$ cat src/rtl/serial_arith_pkg.sv
// Shared types and helpers for the bit-serial arithmetic units.
// Holds the sequencing state encoding and the bit-counter width rule.
// No logic; imported by the serial datapath modules.
package serial_arith_pkg;

    typedef enum logic [1:0] {
        IDLE = 2'd0,
        RUN  = 2'd1,
        DONE = 2'd2
    } state_t;

    // Bit counter must index 0..W-1, and never collapse to zero width for W = 1.
    function automatic int cnt_width(input int w);
        int cw;
        cw = $clog2(w);
        return (cw < 1) ? 1 : cw;
    endfunction

endpackage

$ cat src/rtl/full_sub_cell.sv
// One-bit full subtractor: d = x - y - c, bo = borrow out.
// Purely combinational, zero latency.
// No handshake; the caller sequences it.
module full_sub_cell (
    input  logic x,
    input  logic y,
    input  logic c,
    output logic d,
    output logic bo
);

    assign d  = x ^ y ^ c;
    assign bo = (~x & y) | (~(x ^ y) & c);

endmodule

$ cat src/rtl/serial_sub_unit.sv
// Bit-serial W-bit subtractor: diff = a - b - bin, LSB first, one cell + borrow flop.
// Latency: accept edge, then W RUN edges; out_valid rises on the W-th RUN edge.
// Backpressure: result held in DONE until out_ready; in_ready only in IDLE.
module serial_sub_unit
    import serial_arith_pkg::*;
#(
    parameter int W = 8
) (
    input  logic         clk,
    input  logic         rst,
    input  logic         in_valid,
    output logic         in_ready,
    input  logic [W-1:0] a,
    input  logic [W-1:0] b,
    input  logic         bin,
    output logic         out_valid,
    input  logic         out_ready,
    output logic [W-1:0] diff,
    output logic         bout
);

    localparam int            CW   = cnt_width(W);
    localparam logic [CW-1:0] LAST = CW'(W - 1);

    state_t        state;
    logic [CW-1:0] cnt;
    logic [W-1:0]  a_sr;
    logic [W-1:0]  b_sr;
    logic          brw;
    logic          cell_d;
    logic          cell_bo;
    logic [W-1:0]  diff_shift;

    full_sub_cell u_cell (
        .x  (a_sr[0]),
        .y  (b_sr[0]),
        .c  (brw),
        .d  (cell_d),
        .bo (cell_bo)
    );

    // New bit enters at the MSB so that after W shifts bit 0 lands at diff[0].
    always_comb begin
        diff_shift        = diff >> 1;
        diff_shift[W-1]   = cell_d;
    end

    always_ff @(posedge clk or posedge rst) begin
        if (rst) begin
            state     <= IDLE;
            in_ready  <= 1'b1;
            out_valid <= 1'b0;
            diff      <= '0;
            bout      <= 1'b0;
            cnt       <= '0;
            brw       <= 1'b0;
            a_sr      <= '0;
            b_sr      <= '0;
        end else begin
            case (state)
                IDLE: begin
                    if (in_valid && in_ready) begin
                        a_sr     <= a;
                        b_sr     <= b;
                        brw      <= bin;
                        cnt      <= '0;
                        in_ready <= 1'b0;
                        state    <= RUN;
                    end
                end
                RUN: begin
                    diff <= diff_shift;
                    a_sr <= a_sr >> 1;
                    b_sr <= b_sr >> 1;
                    brw  <= cell_bo;
                    if (cnt == LAST) begin
                        bout      <= cell_bo;
                        out_valid <= 1'b1;
                        state     <= DONE;
                    end else begin
                        cnt <= cnt + CW'(1);
                    end
                end
                DONE: begin
                    if (out_ready) begin
                        out_valid <= 1'b0;
                        in_ready  <= 1'b1;
                        state     <= IDLE;
                    end
                end
                default: begin
                    state     <= IDLE;
                    in_ready  <= 1'b1;
                    out_valid <= 1'b0;
                end
            endcase
        end
    end

endmodule

$ cat config.mk
export PLATFORM = asap7
export DESIGN_NAME = serial_sub_unit
export DESIGN_NICKNAME = d
export VERILOG_FILES = /design/src/rtl/serial_arith_pkg.sv /design/src/rtl/full_sub_cell.sv /design/src/rtl/serial_sub_unit.sv
export SDC_FILE = /design/constraint.sdc
export NUM_CORES = 1
export LEC_CHECK = 0
export BUFFER_PORTS_ARGS = -buffer_cell BUFx2_ASAP7_75t_R
export CELL_PAD_IN_SITES_DETAIL_PLACEMENT = 1
export CELL_PAD_IN_SITES_GLOBAL_PLACEMENT = 2
export CORE_UTILIZATION = 41
export CORNER = TC
export CTS_BUF_LIST = BUFx2_ASAP7_75t_R
export DETAILED_ROUTE_END_ITERATION = 7
export GPL_TIMING_DRIVEN = 0
export HOLD_SLACK_MARGIN = 5.0
export PLACE_DENSITY = 0.95
export SKIP_CTS_REPAIR_TIMING = 1
export SLEW_MARGIN = 5
export SYNTH_ARGS = -nofsm -noshare
export SYNTH_HDL_FRONTEND = slang
export SYNTH_HIERARCHICAL = 1
export SYNTH_MINIMUM_KEEP_SIZE = 0
export SYNTH_SLANG_ARGS = --single-unit
$ cat constraint.sdc
# times in ps, capacitances in fF
create_clock -name clk -period 320 [get_ports clk]
set_input_delay 64 -clock clk [delete_from_list [all_inputs] [get_ports clk]]
set_output_delay 64 -clock clk [all_outputs]
set_load 3 [all_outputs]
Yosys cells after proc, flatten, opt, wreduce, memory -nomap -nowiden
Index checks and enable logic that the tools add are counted.
- logic and storage cells: 54
- output and inout port bits: 11
- flip-flop bits (word level): 33
- muxes and demuxes: 19
- bitwise operators: 9
- equal/unequal tests: 7
- reductions and logical operators: 9
- add/subtract/negate cells: 1
- operator list (operator ; count):
    $pmux 8 s2 ; 2
    $mux 8 ; 2
    $reduce_and 3->1 ; 4
    $ne 2x2->1 const B ; 4
    $mux 2 ; 3
    $mux 3 ; 2
    $pmux 1 s3 ; 2
    $pmux 2 s3 ; 1
    $pmux 3 s2 ; 1
    $mux 1 ; 5
    $not 1->1 ; 4
    $reduce_and 2->1 ; 2
    $add 3x1->3 const B ; 1
    $eq 3x3->1 const B ; 1
    $and 1x1->1 ; 2
    $eq 2x1->1 const B ; 1
    $eq 2x2->1 const B ; 1
    $logic_not 2->1 ; 1
    $pmux 1 s2 ; 1
    $reduce_bool 2->1 ; 1
    $xor 1x1->1 ; 2
    $logic_and 1x1->1 ; 1
    $or 1x1->1 ; 1

Longest topological paths before layout
Gate-level depths: netlist of the first run.
- depth after elaboration: 5
- gate-level depth with buffers: 7

Modules after synthesis
Netlist of the first run, hierarchy kept.
- modules (own cells, without submodules) (module ; cells each ; instances ; seq. area each (um2) ; area each (um2)):
    serial_sub_unit ; 181 ; 1 ; 12.510 ; 24.771
    full_sub_cell ; 3 ; 1 ; 0.000 ; 0.350

Least setup slack after synthesis of the first run
Ideal clock, no wire load.
- path type: reg-to-reg
- from: register state[0]
- to: register a_sr[0]
- cell stages (with the launch flop): 6
- data required time: 301.2 ps
- data arrival time: 203.5 ps
- period minus slack after synthesis: 222.3 ps
- path slack: 97.7 ps
- library setup time: 18.8 ps
- path through: DFFASRHQNx1 INVx3 AO21x2 BUFx3 AO21x1 OA21x2
- word-level cells in the longest chain between the ends: 3
- elaborated cells between the ends (all ways): 6
- those cells by class: eq/ne: 2; mux: 1; reduce/logical: 3
- RTL lines (item ; RTL line ; RTL):
    from (decl) ; serial_sub_unit.sv:25 ; state_t state;
    from (signal assigned) ; serial_sub_unit.sv:50 ; state <= IDLE;
    from (signal assigned) ; serial_sub_unit.sv:68 ; state <= RUN;
    from (signal assigned) ; serial_sub_unit.sv:79 ; state <= DONE;
    $eq 2x1->1 or $logic_not 2->1 (tied branches) ; serial_sub_unit.sv:60 ; case (state)
    $reduce_bool 2->1 (no source line) or $ne 2x2->1 (tied branches) ; - ;
    $reduce_and 2->1 (no source line) ; - ;
    to (signal assigned) ; serial_sub_unit.sv:73 ; a_sr <= a_sr >> 1;
    to (decl) ; serial_sub_unit.sv:27 ; logic [W-1:0] a_sr;
Parallel ways exist; a longest one is shown, timed or not.
A chain may end at the register's enable or synchronous reset.

Worst setup path in the final report of the first run
- from: register state[0]
- to: register b_sr[3]
- word-level cells in the longest chain between the ends: 3
- elaborated cells between the ends (all ways): 6
- those cells by class: eq/ne: 2; mux: 1; reduce/logical: 3
- RTL lines (item ; RTL line ; RTL):
    $eq 2x1->1 or $logic_not 2->1 (tied branches) ; serial_sub_unit.sv:60 ;
    $reduce_bool 2->1 (no source line) or $ne 2x2->1 (tied branches) ; - ;
    $reduce_and 2->1 (no source line) ; - ;
    to (signal assigned) ; serial_sub_unit.sv:74 ; b_sr <= b_sr >> 1;
    to (decl) ; serial_sub_unit.sv:28 ; logic [W-1:0] b_sr;
Parallel ways exist; a longest one is shown, timed or not.

==> results.json, run 1 <==
{
  "dieArea_um2": 96.57,
  "startpoint_type": "register",
  "drv_cap": 0,
  "yosys-top-cells-count": "34 x AO21x1, 33 x DFFASRHQNx1, 32 x INVx1",
  "synth_comb_area_leader": "compound AO/OA/AOI/OAI gates",
  "synth_seq_cells": 33,
  "first_iter_violations": 25,
  "grtUsageTotal": 0.06649,
  "seqPwrFrac": 0.355,
  "clock_sinks": 33,
  "synthSimpleGateAreaFrac": 0.1323,
  "r2r_setup_slack_ps": 69,
  "grt_overflow": 0,
  "drc": 0,
  "antennaDiodeCount": 0,
  "dr_total_vias": 1850,
  "finalClockSkew_ps": 4.457,
  "hp-class": "in -> async",
  "setup.worst_path.start": "state[0]$_DFFE_PP0P_",
  "finalHoldViolCount": 0,
  "syn_avg_cell_area_um2": 0.1365,
  "grt_pass1_vias": 1859,
  "ir_drop_mv": 3.792,
  "critical_path_required_ps": 354,
  "layout.nets": 278,
  "clockPowerShare": 0.098,
  "vias_per_cell": 5.911,
  "synthAdderAreaFrac": 0.008125,
  "netlist_area_um2": 25.12,
  "die_h_um": 9.827,
  "slew-limit-headroom": 0.7157,
  "drive_gt1_frac": 0.3346,
  "synth_cells": 184,
  "p_int_w": 0.0004103,
  "setup_viol": 0,
  "slew_viol_final": 0,
  "fmax_mhz": 3991,
  "grt_pass1_wl_um": 833,
  "status": "completed",
  "path_clk_slew_ps": 30,
  "pwr_density_cell_mw_per_mm2": 20760,
  "htree_levels": 2,
  "netlist.area_leader.share": 0.4980,
  "synth.area.top_cells": "DFFASRHQNx1 50%, AO21x1 12%, OA21x2 9.8%",
  "synth_compound_area_frac": 0.2501,
  "r2r_cells": 5,
  "power_frac_comb": 0.546,
  "fin_area_um2": 31.29,
  "synth_ff_type": "DFFASRHQNx1",
  "fin_crit_sh": 0.7830,
  "ioPinCount": 32,
  "post-route-min-period_ps": 250.6,
  "worstSetupPathType": "reg -> reg",
  "dp_hpwl_um": 354.7,
  "io_buffers": 31,
  "netlist.top_cell.by_area": "DFFASRHQNx1",
  "cp.arrival_ps": 285,
  "rsz0062_at_grt": "false",
  "grt_max_degree": 34,
  "leakage_nw": 21.90,
  "cts.root.buffer_cell": "BUFx2",
  "synthXorXnorAreaFrac": 0.006384,
  "endpoint_kind": "register",
  "rows": 28,
  "worstMarginPinSlew_ps": 90.96,
  "r2r_start": "state[0]$_DFFE_PP0P_",
  "switchingPower_w": 0.0002392,
  "worst-path-max-fanout": 10,
  "cts.path.max_buffers": 2,
  "reg2reg_to": "b_sr[3]$_DFFE_PP0P_",
  "place_congestion": 0.5366,
  "utilization": 0.5322,
  "area_growth_pct": 24.55,
  "placed_area_um2": 30.41,
  "synth_async_sr_flop_share": 1.000,
  "start_util": 0.4273,
  "yosysSeqAreaShare": 0.4980,
  "die_x_um": 9.827,
  "dr.pass1.iters": 3,
  "clkLatencyLatePin_ps": 50,
  "ys_types": 26,
  "switching_share": 0.3683,
  "routedWlPerCell_um": 1.588,
  "fp.coreArea_um2": 58.79,
  "synth_warnings": 33,
  "tritoncts": "built",
  "ant_nets": 0,
  "numCtsBuffers": 5,
  "drt_wl_total_um": 497,
  "fin_tns_setup_ps": 0,
  "yosysMostFrequentCell": "AO21x1",
  "cp-endpoint": "b_sr[3]$_DFFE_PP0P_"
}
## metal layers
layer	global-route usage	wire length (um)	vias to the layer above
M5	0.02602	25	0
M4	0.02206	30	27
M2	0.1452	200	1031
M3	0.1326	240	78
M6	0	0	0
M7	0	0	-
M1	-	-	714
## power groups by stage
stage	Clock (W)	Sequential [W]	Combinational, W
6_report	0.0000639	0.000231	0.000355
5_1_grt	0.0000684	0.000234	0.000374
4_1_cts	0.0000648	0.000231	0.000356
3_5_place_dp	0	0.000235	0.000354
3_3_place_gp	0	0.000234	0.000352
2_1_floorplan	0	0.000232	0.000304
## logic make-up after synthesis
kind of cell	count (synthesis)
buffers and inverters	47
and+or+nand+nor	36
adders and majority gates	1
AOI/OAI and AO/OA	65
DFF	33
other	1
xor gates and xnor gates	1
## through the flow
| stage | setup WS (ps) | power [W] | hold slack [ps] | std cells |
|---|---|---|---|---|
| 6_report | 69.43 | 0.0006496 | 26.27 | 313 |
| 4_1_cts | 68.21 | 0.0006519 | 28.65 | 311 |
| 3_3_place_gp | 74.62 | 0.0005861 | 59.81 | 303 |
| 2_1_floorplan | 97.68 | 0.0005360 | 57.79 | 216 |
| 5_1_grt | 59.40 | 0.0006759 | 26.34 | 313 |
| 3_5_place_dp | 72.84 | 0.0005890 | 59.93 | 303 |
## worst min-delay path by stage
stage | startpoint | end | slack, ps | cells after the start
2_1_floorplan | cnt[2]$_DFFE_PP0P_ | cnt[2]$_DFFE_PP0P_ | 58 | 1
3_3_place_gp | cnt[2]$_DFFE_PP0P_ | cnt[2]$_DFFE_PP0P_ | 60 | 1
3_5_place_dp | cnt[2]$_DFFE_PP0P_ | cnt[2]$_DFFE_PP0P_ | 60 | 1
4_1_cts | a[7] | a_sr[7]$_DFFE_PP0P_ | 29 | 2
5_1_grt | a[7] | a_sr[7]$_DFFE_PP0P_ | 26 | 2
6_report | rst | brw$_DFFE_PP0P_ | 26 | 2
## cells in the final DEF (no fill, tap or decap), types with 2 or more instances in the layout
| cell type | Yosys | final |
|---|---|---|
| AND3x1 | 16 | 16 |
| AO21x1 | 34 | 34 |
| AO22x1 | 2 | 2 |
| BUFx2 | 7 | 46 |
| BUFx3 | 3 | 3 |
| BUFx6f | 1 | 3 |
| DFFASRHQNx1 | 33 | 33 |
| INVx1 | 32 | 32 |
| INVx3 | 3 | 3 |
| NAND2x1 | 3 | 3 |
| OA21x2 | 24 | 24 |
| OAI21x1 | 2 | 2 |
| OR3x1 | 11 | 11 |
| TIEHIx1 | 1 | 33 |
## sequential cells by signal, summed over array words and instances (netlist names)
name / flops
a_sr: 8
b_sr: 8
diff: 8
cnt: 3
state: 2
bout: 1
brw: 1
in_ready: 1
out_valid: 1
## final cells by class
class / instances / area, um2
buffer: 11 / 0.9185
sequential: 33 / 12.51
clock buffer: 8 / 0.5832
timing repair buffer: 33 / 2.552
inverter: 36 / 1.677
tie: 33 / 1.443
multi-input combinational: 103 / 9.973
fill: 451 / 27.50
tap: 56 / 1.633
## worst max-delay path: stages (launching register included)
cell and delay (ps):
DFFASRHQNx1 85, INVx3 27, NAND2x1 38, BUFx3 39
AO21x1 23, OA21x2 21
(Power assumes the default switching activity.)
==> run 2, diff against run 1 <==
--- a/config.mk
+++ b/config.mk
@@ -5,16 +5,17 @@
 export SDC_FILE = /design/constraint.sdc
 export NUM_CORES = 1
 export LEC_CHECK = 0
+export ABC_AREA = 1
 export BUFFER_PORTS_ARGS = -buffer_cell BUFx2_ASAP7_75t_R
 export CELL_PAD_IN_SITES_DETAIL_PLACEMENT = 1
 export CELL_PAD_IN_SITES_GLOBAL_PLACEMENT = 2
-export CORE_UTILIZATION = 41
+export CORE_UTILIZATION = 40
 export CORNER = TC
 export CTS_BUF_LIST = BUFx2_ASAP7_75t_R
 export DETAILED_ROUTE_END_ITERATION = 7
 export GPL_TIMING_DRIVEN = 0
 export HOLD_SLACK_MARGIN = 5.0
-export PLACE_DENSITY = 0.95
+export PLACE_DENSITY = 0.91
 export SKIP_CTS_REPAIR_TIMING = 1
 export SLEW_MARGIN = 5
 export SYNTH_ARGS = -nofsm -noshare
==> constraint.sdc (replaced) <==
# times in ps, capacitances in fF
create_clock -name clk -period 240 [get_ports clk]
set_input_delay 48 -clock clk [delete_from_list [all_inputs] [get_ports clk]]
set_output_delay 48 -clock clk [all_outputs]
set_load 3 [all_outputs]
==> run 2 against run 1 <==
Net effect: via count fell by 4.3%; power rose by 61%; clock-buffer cell count fell by 3; critical path type unchanged; combinational power rose by 86%; maximum frequency rose by 9.3%; synthesized cell count rose by 9.2%; flip-flop and latch count did not move; largest power group unchanged; worst setup slack got worse by 59 ps.
==> results.json, run 2 <==
{
  "die_x_um": 10.51,
  "ant_nets": 0,
  "synth_ff_type": "DFFASRHQNx1",
  "fillers": 505,
  "antennaDiodeCount": 0,
  "cts.path.max_buffers": 2,
  "grt_overflow": 0,
  "rsz0062_at_grt": "false",
  "synth_async_sr_flop_share": 1.000,
  "dieArea_um2": 110.4,
  "post-route-min-period_ps": 229.2,
  "fmax_mhz": 4363,
  "synth_seq_cells": 33,
  "grt_pass1_wl_um": 811,
  "worstSetupPathType": "reg -> reg",
  "first_iter_violations": 16,
  "yosysSeqAreaShare": 0.4322,
  "dp.cells": 326,
  "dp_hpwl_um": 369.8,
  "clkLatencyLatePin_ps": 52,
  "worstMarginPinSlew_ps": 111.8,
  "final_cell_mix": "37 x BUFx2, 33 x DFFASRHQNx1, 33 x TIEHIx1, 26 x NOR2x1, 23 x INVx1",
  "fin_crit_sh": 0.9550,
  "netlist.area_leader.share": 0.4322,
  "drt_wl_total_um": 479,
  "finalHoldViolCount": 0,
  "rows": 31,
  "routedWlPerCell_um": 1.421,
  "synth.area.top_cells": "DFFASRHQNx1 43%, NAND2x2 8.6%, OAI21x1 8.5%",
  "layout.nets": 296,
  "place_congestion": 0.5197,
  "cp.arrival_ps": 263,
  "grt_pass1_vias": 1817,
  "finalNonFillerCells": 337,
  "syn_avg_cell_area_um2": 0.1440,
  "drc": 0,
  "ir_drop_mv": 5.591,
  "dr_total_vias": 1770,
  "grt_max_degree": 34,
  "fin_tns_setup_ps": 0,
  "setup_viol": 0,
  "slew_viol_final": 0,
  "netlist.top_cell.by_area": "DFFASRHQNx1",
  "grtUsageTotal": 0.05723,
  "ioPinCount": 32,
  "numCtsBuffers": 5,
  "drive_gt1_frac": 0.3782,
  "finalClockSkew_ps": 4.925,
  "reg_top3": "a_sr (8), b_sr (8), diff (8)",
  "status": "completed",
  "area_growth_pct": 22.02,
  "critical_path_required_ps": 274,
  "whs_ps": 8.298,
  "synth_cells": 201,
  "worst-path-max-fanout": 10,
  "io_buffers": 31,
  "synth_warnings": 33,
  "startpoint_type": "register",
  "clock_sinks": 33,
  "path_clk_slew_ps": 33,
  "netlist_area_um2": 28.94,
  "tritoncts": "built",
  "hp-class": "in -> reg",
  "leakage_nw": 23.29,
  "fp.coreArea_um2": 70.96,
  "yosysMostFrequentCell": "DFFASRHQNx1",
  "slew-limit-headroom": 0.6506,
  "endpoint_kind": "register",
  "dr.pass1.iters": 2,
  "htree_levels": 2,
  "cts.root.buffer_cell": "BUFx2",
  "ys_types": 22,
  "die_h_um": 10.51,
  "start_util": 0.4078,
  "final_common_cell": "BUFx2",
  "pwr_density_cell_mw_per_mm2": 29640,
  "drv_cap": 0,
  "vias_per_cell": 5.252,
  "yosys-top-cells-count": "33 x DFFASRHQNx1, 26 x NOR2x1, 23 x INVx1",
  "utilization": 0.4976
}
[run 2: cell count changes after synthesis, moves of 7 or more]
cell     previous run  this run
NOR2x1              0        26
AO21x1             34        10
OA21x2             24         0
OAI21x1             2        21
AND2x2              1        17
NAND2x2             1        17
AND3x1             16         1
NAND2x1             3        15
OR2x2               1        12
OR3x1              11         0
INVx1              32        23
BUFx2               7         0
[run 2: layer usage]
layer  share of wire  track usage  wire length [um]  vias to the layer above
M1                 -            -                 -                      716
M2              0.41       0.1210               195                      980
M3              0.50       0.1158               239                       48
M4             0.050      0.02168                24                       26
M5             0.042      0.02103                20                        0
M6                 0            0                 0                        0
M7                 0            0                 0                        -
[run 2: cell type report]
cell class | count | area (um2) | area share
buffer | 10 | 1.604 | 0.04542
clock buffer | 5 | 0.3645 | 0.01032
clock inverter | 3 | 0.1750 | 0.004955
inverter | 28 | 1.385 | 0.03922
multi-input combinational | 129 | 13.40 | 0.3794
sequential | 33 | 12.51 | 0.3543
tap | 62 | 1.808 | 0.05120
tie | 33 | 1.443 | 0.04088
timing repair buffer | 34 | 2.624 | 0.07432
[run 2: cells by family after synthesis]
logic type | after synthesis | share of synthesized area
simple gates | 90 | 0.3108
buf+inv | 38 | 0.1033
other cells | 1 | 0.001511
fa+ha+maj | 1 | 0.007053
flops | 33 | 0.4322
compound gates | 38 | 0.1451
[run 2: worst max-delay path: stages, from the launching register on]
cell	delay (ps)
DFFASRHQNx1	77
INVx3	18
NAND2x1	12
AOI21x1	24
BUFx4f	38
OAI21x1	22
NAND2x2	15
[run 2: metrics by stage]
step	setup slack, ps	total power, W	cell area, um2
finish	10.81	0.001047	35.31
global route	1.956	0.001093	35.31
CTS	9.573	0.001056	34.95
detailed placement	9.482	0.0009763	34.41
global placement	8.990	0.0009678	34.41
floorplan	28.06	0.0008937	30.34
[run 2: worst paths after layout]
kind / startpoint / end / slack (ps) / cells past startpoint
min reg2reg: b_sr[7]$_DFFE_PP0P_ / b_sr[7]$_DFFE_PP0P_ / 57 / 1
max in group asynchronous: rst / in_ready$_DFFE_PP1P_ / 144 / 3
max reg2reg: in_ready$_DFFE_PP1P_ / b_sr[0]$_DFFE_PP0P_ / 11 / 6
max: in_ready$_DFFE_PP1P_ / b_sr[0]$_DFFE_PP0P_ / 11 / 6
min: a[7] / a_sr[7]$_DFFE_PP0P_ / 8 / 3
min in group asynchronous: rst / b_sr[5]$_DFFE_PP0P_ / 15 / 2
[run 2: where the power goes]
group	switching [W]	total [W]	internal, W	leakage [nW]
clock network	0.0000564	0.0000809	0.0000244	0.495
logic	0.000374	0.000662	0.000288	17.3
registers	0.0000505	0.000304	0.000253	5.45
==> run 3, diff against run 2 <==
--- a/config.mk
+++ b/config.mk
@@ -9,13 +9,14 @@
 export BUFFER_PORTS_ARGS = -buffer_cell BUFx2_ASAP7_75t_R
 export CELL_PAD_IN_SITES_DETAIL_PLACEMENT = 1
 export CELL_PAD_IN_SITES_GLOBAL_PLACEMENT = 2
-export CORE_UTILIZATION = 40
+export CORE_UTILIZATION = 35
 export CORNER = TC
 export CTS_BUF_LIST = BUFx2_ASAP7_75t_R
 export DETAILED_ROUTE_END_ITERATION = 7
 export GPL_TIMING_DRIVEN = 0
 export HOLD_SLACK_MARGIN = 5.0
-export PLACE_DENSITY = 0.91
+export PLACE_DENSITY = 0.83
+export SETUP_SLACK_MARGIN = 20.0
 export SKIP_CTS_REPAIR_TIMING = 1
 export SLEW_MARGIN = 5
 export SYNTH_ARGS = -nofsm -noshare
==> run 3 against run 2 <==
Net effect: power rose by 3.6%; first-iteration DRC count grew 88%; clock power up 1%; critical path type unchanged; critical endpoint is now b_sr[2]$_DFFE_PP0P_; highest routed layer unchanged.
==> results.json, run 3 (same netlist as run 2, synthesis figures left out) <==
{
  "utilization": 0.4533,
  "area_growth_pct": 25.84,
  "reg2reg_to": "b_sr[2]$_DFFE_PP0P_",
  "grt_overflow": 0,
  "status": "completed",
  "endpoint_kind": "register",
  "tritoncts": "built",
  "finalHoldViolCount": 0,
  "post-route-min-period_ps": 217.8,
  "setup_viol": 0,
  "dieArea_um2": 123.1,
  "dr.pass1.iters": 3,
  "dp_hpwl_um": 362,
  "reg_top3": "a_sr (8), b_sr (8), diff (8)",
  "worst-path-max-fanout": 10,
  "cp-endpoint": "b_sr[2]$_DFFE_PP0P_",
  "antennaDiodeCount": 0,
  "critical_path_required_ps": 275,
  "rsz0062_at_grt": "true",
  "ir_drop_mv": 6.309,
  "worstMarginPinSlew_ps": 86.43,
  "crit_chain": "INVx3, AOI21x1, BUFx6f, OR2x2, NAND2x2",
  "grt_pass1_vias": 1895,
  "drt_wl_total_um": 494,
  "worstSetupPathType": "reg -> reg",
  "start_util": 0.3602,
  "io_buffers": 31,
  "fmax_mhz": 4591,
  "die_x_um": 11.09,
  "cts.path.max_buffers": 2,
  "final_cell_mix": "33 x DFFASRHQNx1, 33 x TIEHIx1, 33 x BUFx2, 26 x NOR2x1, 23 x INVx1",
  "ioPinCount": 32,
  "cp_slowest_cell": "DFFASRHQNx1",
  "r2r_setup_slack_ps": 22,
  "power_frac_comb": 0.648,
  "grtUsageTotal": 0.05252,
  "r2r_cells": 5,
  "pwr_density_cell_mw_per_mm2": 29780,
  "slew_viol_final": 0,
  "r2r_start": "state[1]$_DFFE_PP0P_",
  "clkLatencyLatePin_ps": 52,
  "fp.coreArea_um2": 80.35,
  "place_congestion": 0.5097,
  "drv_cap": 0,
  "setup.worst_path.start": "state[1]$_DFFE_PP0P_",
  "p_int_w": 0.0005977,
  "grt_max_degree": 34,
  "hp-class": "in -> async",
  "finalClockSkew_ps": 5.250,
  "fillers": 537,
  "cp.arrival_ps": 253,
  "layout.nets": 305,
  "startpoint_type": "register",
  "slowest_delay_ps": 83,
  "switchingPower_w": 0.0004869,
  "cts.root.buffer_cell": "BUFx2",
  "first_iter_violations": 30,
  "ant_nets": 0,
  "die_h_um": 11.09,
  "leakage_nw": 24.94,
  "dr_total_vias": 1833,
  "slew-limit-headroom": 0.7299,
  "seqPwrFrac": 0.277,
  "fin_tns_setup_ps": 0,
  "fin_crit_sh": 0.9075,
  "numCtsBuffers": 5,
  "rows": 33,
  "grt_pass1_wl_um": 828,
  "clockPowerShare": 0.075,
  "switching_share": 0.4489,
  "drive_gt1_frac": 0.3979,
  "path_clk_slew_ps": 33,
  "clock_sinks": 33,
  "htree_levels": 2,
  "vias_per_cell": 5.237,
  "routedWlPerCell_um": 1.411,
  "drc": 0
}
-- run 3: cell types whose count changed in the layout (fill, tap and decap cells not counted), sizes merged --
cell  delta
BUF      +9
-- run 3: power groups by stage --
stage / clock network (W) / logic (W) / registers [W]
2_1_floorplan: 0 / 0.000591 / 0.000303
3_3_place_gp: 0 / 0.000662 / 0.000308
3_5_place_dp: 0 / 0.000667 / 0.000309
4_1_cts: 0.0000836 / 0.000669 / 0.000304
5_1_grt: 0.0000885 / 0.000740 / 0.000305
6_report: 0.0000819 / 0.000702 / 0.000300
-- run 3: metrics by stage --
stage	area, um2	total power (W)	instances	setup WS [ps]	hold slack [ps]
floorplan	30.34	0.0008937	233	28.06	52.49
global placement	34.53	0.0009698	330	6.926	57.88
detailed placement	34.53	0.0009765	330	6.053	58.00
CTS	35.06	0.001056	338	11.76	8.937
global route	36.42	0.001134	350	14.88	5.683
finish	36.42	0.001085	350	22.20	6.613
-- run 3: layer usage --
layer | track usage | share of wire | vias up | routed length, um
M1 | - | - | 734 | -
M6 | 0 | 0 | 0 | 0
M3 | 0.1067 | 0.49 | 51 | 243
M2 | 0.1127 | 0.41 | 1022 | 204
M7 | 0 | 0 | - | 0
M4 | 0.01741 | 0.051 | 26 | 25
M5 | 0.01945 | 0.043 | 0 | 21
-- run 3: final cells by class --
class | count | area, um2 | share of cell area
clock buffer | 5 | 0.3645 | 0.01001
tie | 33 | 1.443 | 0.03963
inverter | 28 | 1.385 | 0.03803
sequential | 33 | 12.51 | 0.3435
clock inverter | 3 | 0.1750 | 0.004804
tap | 66 | 1.925 | 0.05284
multi-input combinational | 129 | 13.40 | 0.3679
buffer | 10 | 1.691 | 0.04644
timing repair buffer | 43 | 3.528 | 0.09688
-- run 3: worst min-delay path by stage --
stage	to	slack (ps)
detailed placement	a_sr[7]$_DFFE_PP0P_	58
global placement	a_sr[7]$_DFFE_PP0P_	58
global route	state[0]$_DFFE_PP0P_	6
finish	state[0]$_DFFE_PP0P_	7
floorplan	a_sr[7]$_DFFE_PP0P_	52
CTS	b_sr[7]$_DFFE_PP0P_	9
-- run 3: critical path, delay by kind of cell, from the launching register on --
kind / cells / cell delay (ps)
buffers and inverters: 2 / 53
AOI/OAI and AO/OA: 1 / 23
DFF: 1 / 83
and+or+nand+nor: 2 / 40
